===== config.mk =====
export PLATFORM = ihp-sg13g2
export DESIGN_NAME = sel_mux_pipe
export DESIGN_NICKNAME = d
export VERILOG_FILES = /design/src/rtl/sel_mux_pipe.sv
export SDC_FILE = /design/constraint.sdc
export NUM_CORES = 1
export LEC_CHECK = 0
export BUFFER_PORTS_ARGS = -buffer_cell sg13g2_buf_4
export CAP_MARGIN = 5
export CORE_UTILIZATION = 40
export DETAILED_ROUTE_END_ITERATION = 8
export PLACE_DENSITY = 0.7
export SETUP_SLACK_MARGIN = 0.3
export SYNTH_ARGS = -nofsm -noshare
export SYNTH_HDL_FRONTEND = slang
export SYNTH_SLANG_ARGS = --single-unit
export TNS_END_PERCENT = 100

===== constraint.sdc =====
create_clock -name clk -period 1.3 [get_ports clk]
set_clock_uncertainty 0.15 [all_clocks]
set_input_delay 0.13 -clock clk [delete_from_list [all_inputs] [get_ports clk]]
set_output_delay 0.13 -clock clk [all_outputs]
set_load 0.03 [all_outputs]

===== src/rtl/sel_mux_pipe.sv =====
// sel_mux_pipe: N:1 select multiplexer feeding a registered ready/valid
// output stage backed by a one-beat skid register. The select is resolved
// when a beat is accepted, so later input changes never affect stored beats.
// An out-of-range select yields FILL and raises a sticky error flag.
module sel_mux_pipe #(
  parameter int              WIDTH  = 5,
  parameter int              NUM_IN = 3,
  parameter int              SELW   = 2,
  parameter logic [WIDTH-1:0] FILL  = {WIDTH{1'b0}}
) (
  input  logic                    clk,
  input  logic                    rst,
  input  logic [NUM_IN*WIDTH-1:0] in_data,
  input  logic [SELW-1:0]         in_sel,
  input  logic                    in_valid,
  output logic                    in_ready,
  output logic [WIDTH-1:0]        out_data,
  output logic [SELW-1:0]         out_sel,
  output logic                    out_valid,
  input  logic                    out_ready,
  output logic                    sel_err,
  input  logic                    err_clr
);

  typedef enum logic [1:0] {
    ST_EMPTY = 2'd0,
    ST_ONE   = 2'd1,
    ST_TWO   = 2'd2
  } state_t;

  // True when the select does not address an existing channel.
  function automatic logic sel_illegal(input logic [SELW-1:0] sel);
    return (int'(sel) >= NUM_IN);
  endfunction

  // Picks the addressed channel, or FILL when the select is out of range.
  function automatic logic [WIDTH-1:0] select_word(
    input logic [NUM_IN*WIDTH-1:0] data,
    input logic [SELW-1:0]         sel
  );
    logic [WIDTH-1:0] word;
    word = FILL;
    for (int k = 0; k < NUM_IN; k++) begin
      if (int'(sel) == k) begin
        word = data[k*WIDTH +: WIDTH];
      end
    end
    return word;
  endfunction

  state_t           state_r;
  state_t           state_nxt_s;
  logic             in_ready_r;
  logic             out_valid_r;
  logic [WIDTH-1:0] main_data_r;
  logic [SELW-1:0]  main_sel_r;
  logic [WIDTH-1:0] skid_data_r;
  logic [SELW-1:0]  skid_sel_r;
  logic             sel_err_r;

  logic             accept_s;
  logic             pop_s;
  logic [WIDTH-1:0] in_word_s;
  logic             load_main_s;
  logic             load_skid_s;
  logic             main_from_skid_s;

  assign accept_s = in_valid && in_ready_r;
  assign pop_s    = out_valid_r && out_ready;

  // Resolve the selected word for the beat currently presented upstream.
  always_comb begin
    in_word_s = select_word(in_data, in_sel);
  end

  // Next-state and storage-control decode for the EMPTY/ONE/TWO occupancy FSM.
  always_comb begin
    state_nxt_s      = state_r;
    load_main_s      = 1'b0;
    load_skid_s      = 1'b0;
    main_from_skid_s = 1'b0;
    case (state_r)
      ST_EMPTY: begin
        if (accept_s) begin
          load_main_s = 1'b1;
          state_nxt_s = ST_ONE;
        end else begin
          state_nxt_s = ST_EMPTY;
        end
      end
      ST_ONE: begin
        if (accept_s && pop_s) begin
          load_main_s = 1'b1;
          state_nxt_s = ST_ONE;
        end else if (accept_s) begin
          load_skid_s = 1'b1;
          state_nxt_s = ST_TWO;
        end else if (pop_s) begin
          state_nxt_s = ST_EMPTY;
        end else begin
          state_nxt_s = ST_ONE;
        end
      end
      ST_TWO: begin
        if (pop_s) begin
          main_from_skid_s = 1'b1;
          state_nxt_s      = ST_ONE;
        end else begin
          state_nxt_s = ST_TWO;
        end
      end
      default: begin
        state_nxt_s = ST_EMPTY;
      end
    endcase
  end

  // State register plus flopped handshake outputs derived from the next state.
  always_ff @(posedge clk) begin
    if (rst) begin
      state_r     <= ST_EMPTY;
      out_valid_r <= 1'b0;
      in_ready_r  <= 1'b1;
    end else begin
      state_r     <= state_nxt_s;
      out_valid_r <= (state_nxt_s != ST_EMPTY);
      in_ready_r  <= (state_nxt_s != ST_TWO);
    end
  end

  // Main and skid data registers; main refills from skid when draining TWO.
  always_ff @(posedge clk) begin
    if (rst) begin
      main_data_r <= {WIDTH{1'b0}};
      main_sel_r  <= {SELW{1'b0}};
      skid_data_r <= {WIDTH{1'b0}};
      skid_sel_r  <= {SELW{1'b0}};
    end else begin
      if (main_from_skid_s) begin
        main_data_r <= skid_data_r;
        main_sel_r  <= skid_sel_r;
      end else if (load_main_s) begin
        main_data_r <= in_word_s;
        main_sel_r  <= in_sel;
      end else begin
        main_data_r <= main_data_r;
        main_sel_r  <= main_sel_r;
      end
      if (load_skid_s) begin
        skid_data_r <= in_word_s;
        skid_sel_r  <= in_sel;
      end else begin
        skid_data_r <= skid_data_r;
        skid_sel_r  <= skid_sel_r;
      end
    end
  end

  // Sticky select-error flag; a new illegal accept beats a simultaneous clear.
  always_ff @(posedge clk) begin
    if (rst) begin
      sel_err_r <= 1'b0;
    end else if (accept_s && sel_illegal(in_sel)) begin
      sel_err_r <= 1'b1;
    end else if (err_clr) begin
      sel_err_r <= 1'b0;
    end else begin
      sel_err_r <= sel_err_r;
    end
  end

  assign in_ready  = in_ready_r;
  assign out_valid = out_valid_r;
  assign out_data  = main_data_r;
  assign out_sel   = main_sel_r;
  assign sel_err   = sel_err_r;

endmodule


===== ihp-sg13g2_excerpts/config.mk =====
# Some lines of ihp-sg13g2/config.mk
# The design's config.mk overrides what is set with ?=.
export DONT_USE_CELLS += \
sg13g2_lgcp_1 \
sg13g2_sighold \
sg13g2_slgcp_1 \
sg13g2_dfrbp_2
export IO_PLACER_V ?= Metal2
export IO_PLACER_H ?= Metal3
export MIN_ROUTING_LAYER    ?= Metal2
export MAX_ROUTING_LAYER    ?= Metal5

===== ihp-sg13g2_excerpts/tech.lef =====
# Some lines of ihp-sg13g2/lef/sg13g2_tech.lef
LAYER Metal1
  TYPE ROUTING ;
  DIRECTION HORIZONTAL ;
  PITCH 0.42 ;
  WIDTH 0.16 ;
END Metal1
LAYER Metal2
  TYPE ROUTING ;
  DIRECTION VERTICAL ;
  PITCH 0.48 ;
  WIDTH 0.20 ;
END Metal2
LAYER Metal3
  TYPE ROUTING ;
  DIRECTION HORIZONTAL ;
  PITCH 0.42 ;
  WIDTH 0.20 ;
END Metal3
LAYER Metal4
  TYPE ROUTING ;
  DIRECTION VERTICAL ;
  PITCH 0.48 ;
  WIDTH 0.20 ;
END Metal4
LAYER Metal5
  TYPE ROUTING ;
  DIRECTION HORIZONTAL ;
  PITCH 0.42 ;
  WIDTH 0.20 ;
END Metal5
# Some lines of ihp-sg13g2/lef/sg13g2_stdcell.lef
SITE CoreSite
  CLASS CORE ;
  SIZE 0.48 BY 3.78 ;
END CoreSite

===== ihp-sg13g2_excerpts/setRC.tcl =====
# Some lines of ihp-sg13g2/setRC.tcl
# kohm/um and pF/um, for estimates until the routed wires are extracted.
set_layer_rc -layer Metal2 -resistance 2.53519E-03 -capacitance 1.69121E-04
set_layer_rc -layer Metal3 -resistance 1.54329E-03 -capacitance 1.82832E-04
set_layer_rc -layer Metal4 -resistance 6.31424E-04 -capacitance 1.66454E-04
set_layer_rc -layer Metal5 -resistance 6.84051E-04 -capacitance 8.57431E-05
set_wire_rc -signal -resistance 2.07259E-03 -capacitance 1.73072E-04
set_wire_rc -clock -resistance 2.48603E-03 -capacitance 1.44812E-04

===== ihp-sg13g2_excerpts/cells.lib =====
/* Excerpt of the cell library that the flow read, with its values unchanged. Cells: for some kinds
   of gate, the type with the most instances after synthesis of run 1. It also covers part of the
   worst setup path after layout of run 1. Delay tables are given for some arcs of that path.
   Further tables are examples, with their first few index points only. Other cells, attributes and
   tables are omitted. */
/* ihp-sg13g2/lib/sg13g2_stdcell_typ_1p20V_25C.lib */
library (sg13g2_stdcell_typ_1p20V_25C) {
  delay_model : table_lookup;
  capacitive_load_unit (1,pf);
  leakage_power_unit : "1pW";
  time_unit : "1ns";
  voltage_unit : "1V";
  input_threshold_pct_fall : 50;
  input_threshold_pct_rise : 50;
  nom_temperature : 25;
  nom_voltage : 1.2;
  output_threshold_pct_fall : 50;
  output_threshold_pct_rise : 50;
  slew_lower_threshold_pct_fall : 20;
  slew_lower_threshold_pct_rise : 20;
  slew_upper_threshold_pct_fall : 80;
  slew_upper_threshold_pct_rise : 80;
  operating_conditions (sg13g2_stdcell_typ_1p20V_25C) {
    process : 1;
    temperature : 25;
    voltage : 1.2;
  }
  lu_table_template (TIMING_DELAY_7x7ds1) {
    variable_1 : input_net_transition;
    variable_2 : total_output_net_capacitance;
  }
  power_lut_template (passive_POWER_7x1ds1) {
    variable_1 : input_transition_time;
  }
  cell (sg13g2_a221oi_1) {
    area : 14.5152;
    cell_leakage_power : 157.856;
    pin (Y) {
      direction : "output";
      function : "!((A1*A2)+(B1*B2)+C1)";
      max_capacitance : 0.3;
    }
    pin (A1) {
      direction : "input";
      capacitance : 0.00296655;
    }
    pin (A2) {
      direction : "input";
      capacitance : 0.00300247;
    }
    pin (B1) {
      direction : "input";
      capacitance : 0.00292453;
    }
    pin (B2) {
      direction : "input";
      capacitance : 0.00302059;
    }
    pin (C1) {
      direction : "input";
      capacitance : 0.0028559;
    }
  }
  cell (sg13g2_dfrbpq_1) {
    area : 48.9888;
    cell_leakage_power : 510.516;
    pin (Q) {
      direction : "output";
      function : "IQ";
      max_capacitance : 0.3;
    }
    pin (CLK) {
      direction : "input";
      capacitance : 0.00276968;
      internal_power () {
        rise_power (passive_POWER_7x1ds1) {
          index_1 ("0.0186, 0.0966");
          values ( \
            "0.0110468, 0.0106605" \
          );
        }
      }
    }
    pin (D) {
      direction : "input";
      capacitance : 0.00141962;
    }
    pin (RESET_B) {
      direction : "input";
      capacitance : 0.00508666;
    }
    ff (IQ,IQN) {
      clear : "RESET_B'";
      clocked_on : "CLK";
      next_state : "D";
    }
  }
  cell (sg13g2_inv_1) {
    area : 5.4432;
    cell_leakage_power : 63.0032;
    pin (Y) {
      direction : "output";
      function : "!(A)";
      max_capacitance : 0.3;
    }
    pin (A) {
      direction : "input";
      capacitance : 0.00286745;
    }
  }
  cell (sg13g2_mux2_1) {
    area : 18.144;
    cell_leakage_power : 246.339;
    pin (X) {
      direction : "output";
      function : "(!S*A0)+(S*A1)";
      max_capacitance : 0.3;
    }
    pin (A0) {
      direction : "input";
      capacitance : 0.00278055;
    }
    pin (A1) {
      direction : "input";
      capacitance : 0.00288461;
    }
    pin (S) {
      direction : "input";
      capacitance : 0.00505031;
    }
  }
  cell (sg13g2_nand2_1) {
    area : 7.2576;
    cell_leakage_power : 81.2456;
    pin (Y) {
      direction : "output";
      function : "!(A*B)";
      max_capacitance : 0.3;
    }
    pin (A) {
      direction : "input";
      capacitance : 0.00288593;
    }
    pin (B) {
      direction : "input";
      capacitance : 0.00297812;
    }
  }
  cell (sg13g2_nand3b_1) {
    area : 12.7008;
    pin (Y) {
      direction : "output";
      function : "!(!A_N*B*C)";
      max_capacitance : 0.3;
      timing () {
        related_pin : "A_N";
        timing_sense : positive_unate;
        timing_type : combinational;
        cell_fall (TIMING_DELAY_7x7ds1) {
          index_1 ("0.0186, 0.0966, 0.174, 0.3294, 0.6408, 1.263, 2.5074");
          index_2 ("0.001, 0.0234, 0.039, 0.0648, 0.108, 0.18, 0.3");
          values ( \
            "0.0761481, 0.214057, 0.307378, 0.461502, 0.71923, 1.14883, 1.86472", \
            "0.107709, 0.245637, 0.339225, 0.493611, 0.751407, 1.18122, 1.89755", \
            "0.127132, 0.265134, 0.35891, 0.513288, 0.772956, 1.2013, 1.91731", \
            "0.155041, 0.292877, 0.386609, 0.541097, 0.799201, 1.22905, 1.94541", \
            "0.192686, 0.330485, 0.424028, 0.578499, 0.836764, 1.26663, 1.98261", \
            "0.239366, 0.381156, 0.473999, 0.627672, 0.88559, 1.31557, 2.03175", \
            "0.293573, 0.447047, 0.540555, 0.693723, 0.950757, 1.38022, 2.09688" \
          );
        }
      }
    }
    pin (A_N) {
      direction : "input";
      capacitance : 0.00222256;
    }
    pin (B) {
      direction : "input";
      capacitance : 0.00297309;
    }
    pin (C) {
      direction : "input";
      capacitance : 0.00298984;
    }
  }
  cell (sg13g2_nor2_2) {
    area : 10.8864;
    pin (Y) {
      direction : "output";
      function : "!(A+B)";
      max_capacitance : 0.3;
      timing () {
        related_pin : "B";
        timing_sense : negative_unate;
        timing_type : combinational;
        cell_rise (TIMING_DELAY_7x7ds1) {
          index_1 ("0.0186, 0.0966, 0.174, 0.3294, 0.6408, 1.263, 2.5074");
          index_2 ("0.001, 0.0234, 0.039, 0.0648, 0.108, 0.18, 0.3");
          values ( \
            "0.0310609, 0.0993172, 0.144975, 0.219761, 0.344584, 0.552478, 0.899323", \
            "0.0515849, 0.133242, 0.179925, 0.255235, 0.380412, 0.588677, 0.935714", \
            "0.062146, 0.161613, 0.212425, 0.289809, 0.415365, 0.623506, 0.970105", \
            "0.0767924, 0.204997, 0.266687, 0.354271, 0.486423, 0.696637, 1.04305", \
            "0.0960221, 0.26652, 0.346924, 0.456857, 0.612191, 0.839146, 1.19266", \
            "0.121341, 0.34647, 0.454533, 0.599503, 0.797765, 1.07213, 1.46405", \
            "0.153764, 0.45101, 0.594452, 0.790402, 1.05603, 1.41106, 1.90204" \
          );
        }
      }
    }
    pin (A) {
      direction : "input";
      capacitance : 0.00580332;
    }
    pin (B) {
      direction : "input";
      capacitance : 0.00560432;
    }
  }
}

==> Yosys cells after proc, flatten, opt, wreduce, memory -nomap -nowiden <==
Index checks and enable logic that the tools add are counted.
{ "word_totals": {"register_bits": 19, "latchBits": 0, "ramBits": 0, "rom_bits": 0, "out_inout_bits": 10, "elab_cells": 45, "memories": 0} }
{ "op_classes": {"add_sub_neg": 0, "mul": 0, "div": 0, "order_cmp": 1, "n_eq_ne": 5, "shift": 0, "mux": 22, "bitwise_logic": 0, "n_reduce_logical": 9} }
{ "ops": {"columns": ["op", "count"], "rows": [
  ["$mux 5", 5],
  ["$mux 1", 10],
  ["$mux 2", 5],
  ["$eq 2x2->1 const B", 3],
  ["$pmux 2 s3", 1],
  ["$reduce_bool 2->1", 3],
  ["$logic_and 1x1->1", 4],
  ["$logic_not 2->1", 2],
  ["$eq 2x1->1 const B", 1],
  ["$ge 2x2->1 const B", 1],
  ["$ne 2x2->1 const B", 1],
  ["$pmux 1 s2", 1]
]} }

==> Logic depth before layout (Yosys ltp) <==
Gate-level depths: netlist of run 1.
{ "depth": {"word_depth": 6, "mapped_depth": 6, "mapped_depth_nobuf": 4} }

==> Least setup slack after synthesis of run 1 <==
Ideal clock, no wire load.
{ "synth_path": {"path_kind": "register to register", "from": "reg in_ready_r (netlist: in_ready)", "to": "reg skid_data_r[3]", "setup_ps": 122, "t_arrival_ps": 970, "t_required_ps": 1028, "slack_ps": 58, "stages_incl_launch_ff": 6, "synth_period_minus_slack_ps": 1242, "cell_sequence": "dfrbpq_1 nand3b_1 buf_4 nor3_2 mux2_1 nor2_1"} }
{ "synth_between": {"elab_chain_cells": 4} }
{ "synth_rtl": {"columns": ["element", "line_no", "rtl"], "rows": [
  ["start, declared", "53", "logic in_ready_r;"],
  ["start signal, assigned", "127", "in_ready_r <= (state_nxt_s != ST_TWO);"],
  ["$logic_and 1x1->1 *", "68", "assign accept_s = in_valid && in_ready_r;"],
  ["$mux 1 / $logic_and 1x1->1 (equally long branches)", "95, 92", null],
  ["$mux 1 *", "92", "if (accept_s && pop_s) begin"],
  ["$mux 1 *", "82", "case (state_r)"],
  ["end signal, assigned", "136", "skid_data_r <= {WIDTH{1'b0}};"],
  ["end signal, assigned", "150", "skid_data_r <= in_word_s;"],
  ["end signal, assigned", "153", "skid_data_r <= skid_data_r;"],
  ["end, declared", "57", "logic [WIDTH-1:0] skid_data_r;"]
]} }
Mark *: on every way between the ends. The rest lies on a longest branch, timed or not.
A chain may end at the register's enable or synchronous reset.

==> Final worst setup path of run 1 <==
{ "layout_path": {"from": "reg state_r[1]", "to": "reg main_data_r[1] (netlist: out_data[1])"} }
{ "layout_between": {"elab_chain_cells": 3} }
{ "layout_rtl": {"columns": ["element", "line_no", "rtl"], "rows": [
  ["start, declared", "51", "state_t state_r;"],
  ["start signal, assigned", "125", "state_r <= state_nxt_s;"],
  ["$eq 2x1->1 (tied with other cells)", "82", null],
  ["$pmux 1 s2 / $mux 1 (equally long branches)", "82", null],
  ["$reduce_bool 2->1 (no source line) / $mux 5 (equally long branches)", null, null],
  ["end signal, assigned", "134", "main_data_r <= {WIDTH{1'b0}};"],
  ["end signal, assigned", "140", "main_data_r <= skid_data_r;"],
  ["end signal, assigned", "143", "main_data_r <= in_word_s;"],
  ["end, declared", "55", "logic [WIDTH-1:0] main_data_r;"]
]} }
Several ways; a longest one is shown, not always the timed one.

==> The excerpt's cells in the synthesized netlist of run 1 <==
{ "synth_cells_by_type": {"columns": ["lib_cell", "count", "total_area_um2"], "rows": [
  ["dfrbpq_1", 19, 930.8],
  ["inv_1", 14, 76.2],
  ["mux2_1", 10, 181.4],
  ["nand2_1", 10, 72.6],
  ["a221oi_1", 7, 101.6],
  ["nand3b_1", 1, 12.7],
  ["other types (20)", 61, 609.4],
  ["all cells", 122, 1984.7]
]} }

==> Cell delays on the worst setup path of the routed design of run 1 <==
With extracted wires. A load is pins plus wire; the timer also models wire resistance, so a delay can differ from the table's value at that load.
{ "layout_path_start": {"path_kind": "register to register", "launch_clock_arrival_ns": 0.1905} }
{ "layout_path_arcs": {"columns": ["lib_cell", "arc", "edge_in_out", "input_wire_delay_ns", "in_slew_ns", "output_load_pF", "arc_delay_ns", "out_arrival_ns"], "rows": [
  ["dfrbpq_2", "CLK -> Q", "rise -> fall", 0.0000, 0.0438, 0.0107, 0.1921, 0.3826],
  ["nand3b_1", "A_N -> Y", "fall -> fall", 0.0001, 0.0300, 0.0112, 0.1435, 0.5262],
  ["buf_2", "A -> X", "fall -> fall", 0.0000, 0.1151, 0.0096, 0.1150, 0.6412],
  ["buf_1", "A -> X", "fall -> fall", 0.0001, 0.0306, 0.0109, 0.0822, 0.7235],
  ["buf_1", "A -> X", "fall -> fall", 0.0000, 0.0425, 0.0069, 0.0774, 0.8009],
  ["nor2_2", "B -> Y", "fall -> rise", 0.0001, 0.0311, 0.0297, 0.1230, 0.9239],
  ["nor4_1", "D -> Y", "rise -> fall", 0.0005, 0.1385, 0.0061, 0.0778, 1.0023],
  ["a21o_1", "B1 -> X", "fall -> fall", 0.0001, 0.0565, 0.0075, 0.1247, 1.1270]
]} }
{ "layout_path_end": {"t_arrival_ns": 1.1271, "t_required_ns": 1.2196, "slack_ns": 0.0925} }

==> qor.csv, run 1 <==
metric,value,unit
status,"finished, final reports clean",
synthDistinctLibCells,26,
drc_errors,0,
hold_viol_final,0,
worstPathRequired,1.22,ns
num_io_pins,32,
postLayoutCoreUtil,0.586,
setup_ws,0.0925,ns
endpoint_kind,register,
cp_slowest_stage_delay,0.19,ns
placed_cells_incl_taps,174,
hold_path.class,input port to register,
die_h,105,µm
htreeDepth,2,
dieWidth,105,µm
n_antenna_cell,0,
worst_pin_slew,0.214,ns
cts_max_path_buffers,2,
netlist_instances,122,
p_comb_frac,0.184,
path_clk_slew,0.04,ns
rsz0062_at_grt,yes,
drv_fanout,0,
avgRoutedWirePerCell,22.3,µm
reg2reg_to,out_data[1],
area_delta_synth_final,40.8,%
finalNetCount,214,
yosysMostFrequentCell,dfrbpq_1,
path_cells,nand3b_1 > buf_2 > buf_1 > buf_1 > nor2_2 > nor4_1 > a21o_1,
fin_crit_sh,0.929,
drtAntennaViolNets,0,
first_pass_iters,4,
ir_worst_vdd,0.00783,V
critPathKind,register to register,
cts-root-buf,buf_4,
start_kind,register,
fillers,276,
fmax,0.828,GHz
dr_total_vias,1063,
path_common_cell,buf_1,
path_delay_family,simple AND/OR/NAND/NOR gates,
finalNonFillerCells,193,
min_to,sel_err,
cts.sinks,19,
clockPowerShare,0.212,
grt_pass1_wl,6.86,mm
pwr-share-seq,0.603,
cts_tree,built,
viasPerCell,5.51,
max-cap-violations,0,
dieArea,0.0111,mm²
worstReg2RegStart,state_r[1],
start_util,0.416,
first_iter_violations,91,
syn_area,0.00198,mm²
r2r_slack,0.09,ns
p_sw,0.285,mW
synth_top_area_share,0.469,
crit_fanout,7,
hp-start,in_valid,
ys.flop_type,dfrbpq_1,
grt_pass1_vias,1090,
synth_largest_area_cell,dfrbpq_1,
worstPathArrival,1.13,ns
design.core.area,0.00477,mm²
synth_seq_cells,19,
final_layout_size_suffix_gt1_frac,0.254,
setup_viol,0,
slowest_stage,dfrbpq_2,
ys_seq_area_frac,0.469,
grtUsageTotal,0.0582,
finalWirelength,4.31,mm
slew_viol_final,0,
place_ws,0.0157,ns
rows,18,
overflow,0,
fin_tns_setup,0,ns
synth_top_cells_by_count,"dfrbpq_1 (19), inv_1 (14), mux2_1 (10), nand2_1 (10)",
syn_avg_cell_area,16.3,µm²
p_sw_frac,0.200,
ys_warn_count,1,
ff2ff_path_depth,7,
cts-buffers-inserted,5,
holdPathStages,3,
synthTopCellsByArea,"dfrbpq_1 (47%), mux2_1 (9.1%), a221oi_1 (5.1%)",
whs,0.00675,ns
post-dp-hpwl,3.36,mm
leakagePower,139,nW
cellPowerDensity,509,mW/mm²
period_minus_slack,1.21,ns
nWellTaps,0,
intPower,1.14,mW
insertion_delay,0.19,ns
portBuffers,31,
grt_start_max_net_pins,9,
critical_path_buf_inv_count,3,
slew_headroom,0.915,
antenna_found_initial,0,
gp_congestion,0.534,
layout make-up:
class / count / area (µm²) / area share
clock buffers: 7 / 87.1 / 0.0312
tie cells: 19 / 138 / 0.0494
flip-flops and latches: 19 / 936 / 0.335
multi-input cells: 81 / 918 / 0.329
clock inverters: 1 / 5.44 / 0.00195
repair buffers: 52 / 633 / 0.227
inverters: 14 / 76.2 / 0.0273
worst max path at each step:
stage                     cells after the start  startpoint              to
after global routing                          7  state_r[1]      out_sel[1]
after CTS                                     5  state_r[1]     out_data[1]
after detailed placement                      5  state_r[1]     out_data[1]
final                                         7  state_r[1]     out_data[1]
after floorplan                               5    in_ready  skid_data_r[3]
after global placement                        6    in_valid     out_data[2]
metal layers:
metal | share of wire | wire [µm] | vias to the layer above | global-route usage
Metal1 | - | - | 568 | -
Metal4 | 0.015 | 66 | 0 | 0
Metal5 | 0 | 0 | - | 0
Metal2 | 0.57 | 2440 | 481 | 0.160
Metal3 | 0.42 | 1800 | 14 | 0.0825
cells in the final DEF (no fill, tap or decap), types with 3 or more instances in the layout:
cell      instances
buf_4            36
nor3_1            5
nor4_1            5
a22oi_1           6
nand2_1          10
nor2b_1           3
inv_1            15
dfrbpq_1         16
buf_2             3
a221oi_1          7
mux2_1           10
a21oi_1           6
buf_1            18
nand2b_1          4
dfrbpq_2          3
tiehi            19
a21o_1            6
nor2_1            5
worst register-to-register path, delay by kind of cell (launching register included):
| family | cells | stage delay (ns) |
|---|---|---|
| and+or+nand+nor | 3 | 0.34 |
| buffers and inverters | 3 | 0.28 |
| DFF | 1 | 0.19 |
| AOI/OAI and AO/OA | 1 | 0.12 |
sequential cells by signal, indices dropped and copies added (netlist names):
register / count
in_ready: 1
out_data: 5
out_sel: 2
out_valid: 1
sel_err: 1
skid_data_r: 5
skid_sel_r: 2
state_r: 2
logic make-up after synthesis:
kind of cell | Yosys count | share of synthesized area
multiplexers | 10 | 0.0914
other | 1 | 0.00366
flip-flops | 19 | 0.469
AO/OA/AOI/OAI | 28 | 0.165
AND/OR/NAND/NOR | 43 | 0.199
buffers and inverters | 21 | 0.0713
power by group through the flow:
stage	logic, mW	registers (mW)	clock network, mW
CTS	0.255	0.857	0.311
global route	0.285	0.860	0.338
finish	0.262	0.858	0.302
detailed placement	0.236	0.868	0
floorplan	0.125	0.888	0
global placement	0.232	0.866	0
metrics by stage:
stage / instance area, µm² / power (mW)
after global routing: 2790 / 1.48
after detailed placement: 2580 / 1.10
after CTS: 2770 / 1.42
after floorplan: 2130 / 1.01
after global placement: 2580 / 1.10
final: 2790 / 1.42
timing repair:
item	in CTS	in global routing
setup endpoints to repair	15	17
pin swaps	4	8
cloned	0	0
hold endpoints to repair	2	0
hold buffers	1	0
setup buffers	7	3
gates resized for setup	6	2
Note: power is estimated with default switching activity, not from simulation.
==> inputs of run 2 (changes only) <==
GPL_TIMING_DRIVEN = 0   (was not set)
PLACE_DENSITY = 0.73   (was 0.7)
clock period = 1.05 ns   (was 1.3 ns; I/O delays follow)
==> run 2 against run 1 <==
Compared with the run above: combinational power rose by 58%; total power rose by 31%; cell area rose by 11%; count of clock-buffer cells in the layout did not move; the flow now finishes with violations (negative hold slack, negative setup slack); critical endpoint is now out_data[3]; fmax fell by 0.33%; setup slack got worse by 0.25 ns; register-to-register slack got worse by 0.25 ns; clock power rose by 22%; worst hold slack got worse by 0.062 ns; wire length rose by 4.5%; global-route usage rose by 0.24 points.
==> qor.csv, run 2 (synthesized netlist as in run 1, its figures left out) <==
metric,value,unit
slowest_stage,dfrbpq_2,
worst_pin_slew,0.265,ns
fmax,0.825,GHz
clockPowerShare,0.199,
dieWidth,105,µm
p_comb_frac,0.222,
ir_worst_vdd,0.00827,V
finalNonFillerCells,201,
insertion_delay,0.19,ns
critPathKind,register to register,
start_util,0.416,
grt_start_max_net_pins,9,
start_kind,register,
overflow,0,
nWellTaps,0,
portBuffers,30,
drtAntennaViolNets,0,
rsz0062_at_grt,yes,
worstPathRequired,0.98,ns
final_layout_size_suffix_gt1_frac,0.363,
intPower,1.49,mW
finalWirelength,4.51,mm
hold_path.class,input port to register,
slew_viol_final,0,
drc_errors,0,
place_ws,-0.299,ns
design.core.area,0.00477,mm²
period_minus_slack,1.21,ns
final_common_cell,buf_4,
rows,18,
die_h,105,µm
cts.sinks,19,
grt_pass1_wl,7.21,mm
placed_cells_incl_taps,175,
gp_congestion,0.579,
multi_input_area,947,µm²
area_delta_synth_final,56.8,%
p_sw_frac,0.199,
first_pass_iters,4,
stdcell_area,0.00311,mm²
fin_crit_sh,1.15,
path_clk_slew,0.04,ns
cp_slowest_stage_delay,0.20,ns
pwr-share-seq,0.579,
hold_viol_final,3,
cts_tree,built,
antenna_found_initial,0,
setup_viol,15,
path_common_cell,a21o_1,
viasPerCell,5.53,
fillers,218,
avgRoutedWirePerCell,22.4,µm
power,1.86,mW
setup_ws,-0.162,ns
placed_area,0.00262,mm²
drv_fanout,0,
grt_pass1_vias,1173,
seqCellArea,951,µm²
crit_fanout,6,
max-cap-violations,0,
cts_max_path_buffers,2,
dr_total_vias,1112,
worstPathArrival,1.14,ns
post-dp-hpwl,3.27,mm
status,"complete, but fails checks",
dieArea,0.0111,mm²
endpoint_kind,register,
grtUsageTotal,0.0606,
n_antenna_cell,0,
final_cell_mix,"buf_4 (27), tiehi (19), buf_1 (16), buf_8 (16), inv_1 (15)",
cellPowerDensity,596,mW/mm²
path_cells,nand3b_1 > buf_4 > a21o_1 > buf_8 > buf_1 > a221oi_1 > a21o_1,
htreeDepth,2,
whs,-0.0549,ns
violations,"negative hold slack, negative setup slack",
cts-root-buf,buf_4,
num_io_pins,32,
leakagePower,136,nW
finalNetCount,222,
first_iter_violations,65,
p_sw,0.369,mW
slew_headroom,0.894,
cts-buffers-inserted,5,
==> run 2: final cells by class <==
| cell class | instances | share of cell area |
|---|---|---|
| clock inverters | 1 | 0.00175 |
| multi-input cells | 81 | 0.304 |
| plain buffers | 7 | 0.0309 |
| flip-flops and latches | 19 | 0.306 |
| repair buffers | 53 | 0.261 |
| inverters | 14 | 0.0245 |
| tie cells | 19 | 0.0443 |
| clock buffers | 7 | 0.0280 |
==> run 2: worst max-delay path: cells and delay by family, from the launching register on <==
| family | cells | cell delay, ns |
|---|---|---|
| AND/OR/NAND/NOR | 1 | 0.11 |
| buffers and inverters | 3 | 0.25 |
| AO/OA/AOI/OAI | 3 | 0.39 |
| flip-flops | 1 | 0.20 |
==> run 2: metrics by stage <==
step | TNS (ns) | util
after detailed placement | -3.33 | 0.549
after global routing | -2.78 | 0.653
after global placement | -1.57 | 0.542
after CTS | -1.56 | 0.621
after floorplan | -1.13 | -
final | -1.83 | 0.653
==> run 2: layer usage <==
layer / routed length, µm / vias up / global-route usage
Metal1: - / 585 / -
Metal2: 2340 / 484 / 0.159
Metal3: 1960 / 43 / 0.0895
Metal4: 207 / 0 / 0.00310
Metal5: 0 / - / 0
==> run 2: path summary, 6_finish.rpt <==
kind | start | to | slack (ns) | depth (start not counted)
max reg2reg | state_r[1] | out_data[3] | -0.16 | 7
max | state_r[1] | out_data[3] | -0.16 | 7
min reg2reg | skid_sel_r[1] | skid_sel_r[1] | 0.16 | 2
min | in_sel[1] | skid_sel_r[1] | -0.05 | 3
==> run 2: power by group through the flow <==
stage	logic, mW	clock network (mW)	registers [mW]
floorplan	0.157	0	1.10
global placement	0.298	0	1.07
detailed placement	0.306	0	1.08
CTS	0.371	0.383	1.07
global route	0.443	0.415	1.08
finish	0.413	0.368	1.07
==> run 2: timing repair <==
| action | in CTS | in global routing |
|---|---|---|
| pin swaps | 5 | 9 |
| endpoints found under the setup margin | 27 | 29 |
| gates resized for setup | 27 | 16 |
| setup buffers | 12 | 6 |
| endpoints found under the hold margin | 4 | 4 |
| gates cloned | 0 | 0 |
==> inputs of run 3 (changes only) <==
ABC_CLOCK_PERIOD_IN_PS = 1050   (was not set)
RECOVER_POWER = 25   (was not set)
==> run 3 against run 2 <==
Compared with the run above: the flow still finishes with violations (negative hold slack, negative setup slack); flip-flop and latch count did not move; fmax stayed put; critical path depth stayed put; die area is the same; cell area is 0.18% lower; first-iteration DRC count stayed put; worst hold slack unchanged; clock power hardly changed; combinational power hardly changed; total power shrank 0.16%; critical path type unchanged.
==> qor.csv, run 3 (synthesized netlist as in run 1, its figures left out) <==
metric,value,unit
grt_pass1_wl,7.21,mm
violations,"negative hold slack, negative setup slack",
portBuffers,30,
avgRoutedWirePerCell,22.4,µm
status,"complete, but fails checks",
die_h,105,µm
cts.sinks,19,
finalNetCount,222,
holdPathStages,3,
htreeDepth,2,
worstReg2RegStart,state_r[1],
fmax,0.825,GHz
nWellTaps,0,
final_layout_size_suffix_gt1_frac,0.348,
cp_slowest_stage_delay,0.20,ns
placed_area,0.00262,mm²
final_common_cell,buf_4,
drtAntennaViolNets,0,
crit_cells,7,
drv_fanout,0,
cts_tree,built,
overflow,0,
worst_pin_slew,0.265,ns
grt_use_metal2,0.159,
setup_ws,-0.162,ns
fin_crit_sh,1.15,
rows,18,
path_clk_slew,0.04,ns
cts-buffers-inserted,5,
grt_start_max_net_pins,9,
r2r_slack,-0.16,ns
worstPathRequired,0.98,ns
dr_total_vias,1113,
gr-usage-metal3,0.0895,
antenna_found_initial,0,
setup_viol,15,
cts_max_path_buffers,2,
dieWidth,105,µm
drc_errors,0,
hold_path.class,input port to register,
critPathKind,register to register,
critical_path_buf_inv_count,3,
fin_tns_setup,-1.83,ns
max-cap-violations,0,
n_antenna_cell,0,
finalWirelength,4.51,mm
first_pass_iters,4,
endpoint_kind,register,
grtUsageTotal,0.0606,
rsz0062_at_grt,yes,
dieArea,0.0111,mm²
power,1.85,mW
final_cell_mix,"buf_4 (27), tiehi (19), buf_1 (16), buf_8 (16), inv_1 (15)",
post-dp-hpwl,3.27,mm
worstPathArrival,1.14,ns
grt_pass1_vias,1173,
path_common_cell,a21o_1,
slew_viol_final,0,
startpoint,state_r[1],
ir_worst_vdd,0.00827,V
cellPowerDensity,597,mW/mm²
crit_fanout,6,
first_iter_violations,65,
path_cells,nand3b_1 > buf_4 > a21o_1 > buf_8 > buf_1 > a221oi_1 > a21o_1,
viasPerCell,5.54,
cts-root-buf,buf_4,
area_delta_synth_final,56.5,%
grt_busiest_layer,Metal2,
path_delay_family,compound AO/OA/AOI/OAI gates,
stdcell_area,0.00311,mm²
leakagePower,136,nW
start_kind,register,
start_util,0.416,
gp_congestion,0.579,
insertion_delay,0.19,ns
place_ws,-0.299,ns
design.core.area,0.00477,mm²
period_minus_slack,1.21,ns
slew_headroom,0.894,
slowest_stage,dfrbpq_2,
hold_viol_final,3,
whs,-0.0549,ns
num_io_pins,32,
ff2ff_path_depth,7,
hp-start,in_sel[1],
postLayoutCoreUtil,0.651,
metal4_usage,0.00310,
==> run 3: what timing repair did <==
action                                  4_1_cts  5_1_grt
pin swaps                                     5        9
resized for setup                            27       16
endpoints found under the hold margin         4        4
setup buffers                                12        6
endpoints found under the setup margin       27       29
==> run 3: routing by layer <==
metal / vias up / wire length [µm]
Metal4: 0 / 207
Metal5: - / 0
Metal2: 485 / 2340
Metal3: 43 / 1960
Metal1: 585 / -
==> run 3: area by class of cell <==
type | instances | area (µm²)
sequential | 19 | 945
timing repair buffer | 53 | 811
clock inverter | 1 | 5.44
buffer | 7 | 96.2
inverter | 14 | 76.2
multi-input combinational | 81 | 947
clock buffer | 7 | 87.1
fill | 220 | 1660
tie | 19 | 138
==> run 3: path summary, 6_finish.rpt <==
kind | to
worst min-delay path | skid_sel_r[1]
worst min register to register | skid_sel_r[1]
worst max register to register | out_data[3]
worst max-delay path | out_data[3]
==> run 3: power by group <==
part           internal, mW  total (mW)  switching [mW]
combinational         0.240       0.413           0.173
clock                 0.199       0.368           0.169
sequential             1.05        1.07          0.0265
==> run 3: metrics by stage <==
stage / hold WS [ns] / cells
floorplan: 0.0654 / 140
global placement: 0.144 / 170
detailed placement: 0.149 / 175
CTS: -0.0515 / 195
global route: -0.0637 / 201
finish: -0.0549 / 201
==> run 3: worst reg2reg max path, stage delays in order, from the launching register on <==
cell	delay, ns
dfrbpq_2	0.20
nand3b_1	0.11
buf_4	0.10
a21o_1	0.12
buf_8	0.09
buf_1	0.06
a221oi_1	0.13
a21o_1	0.14
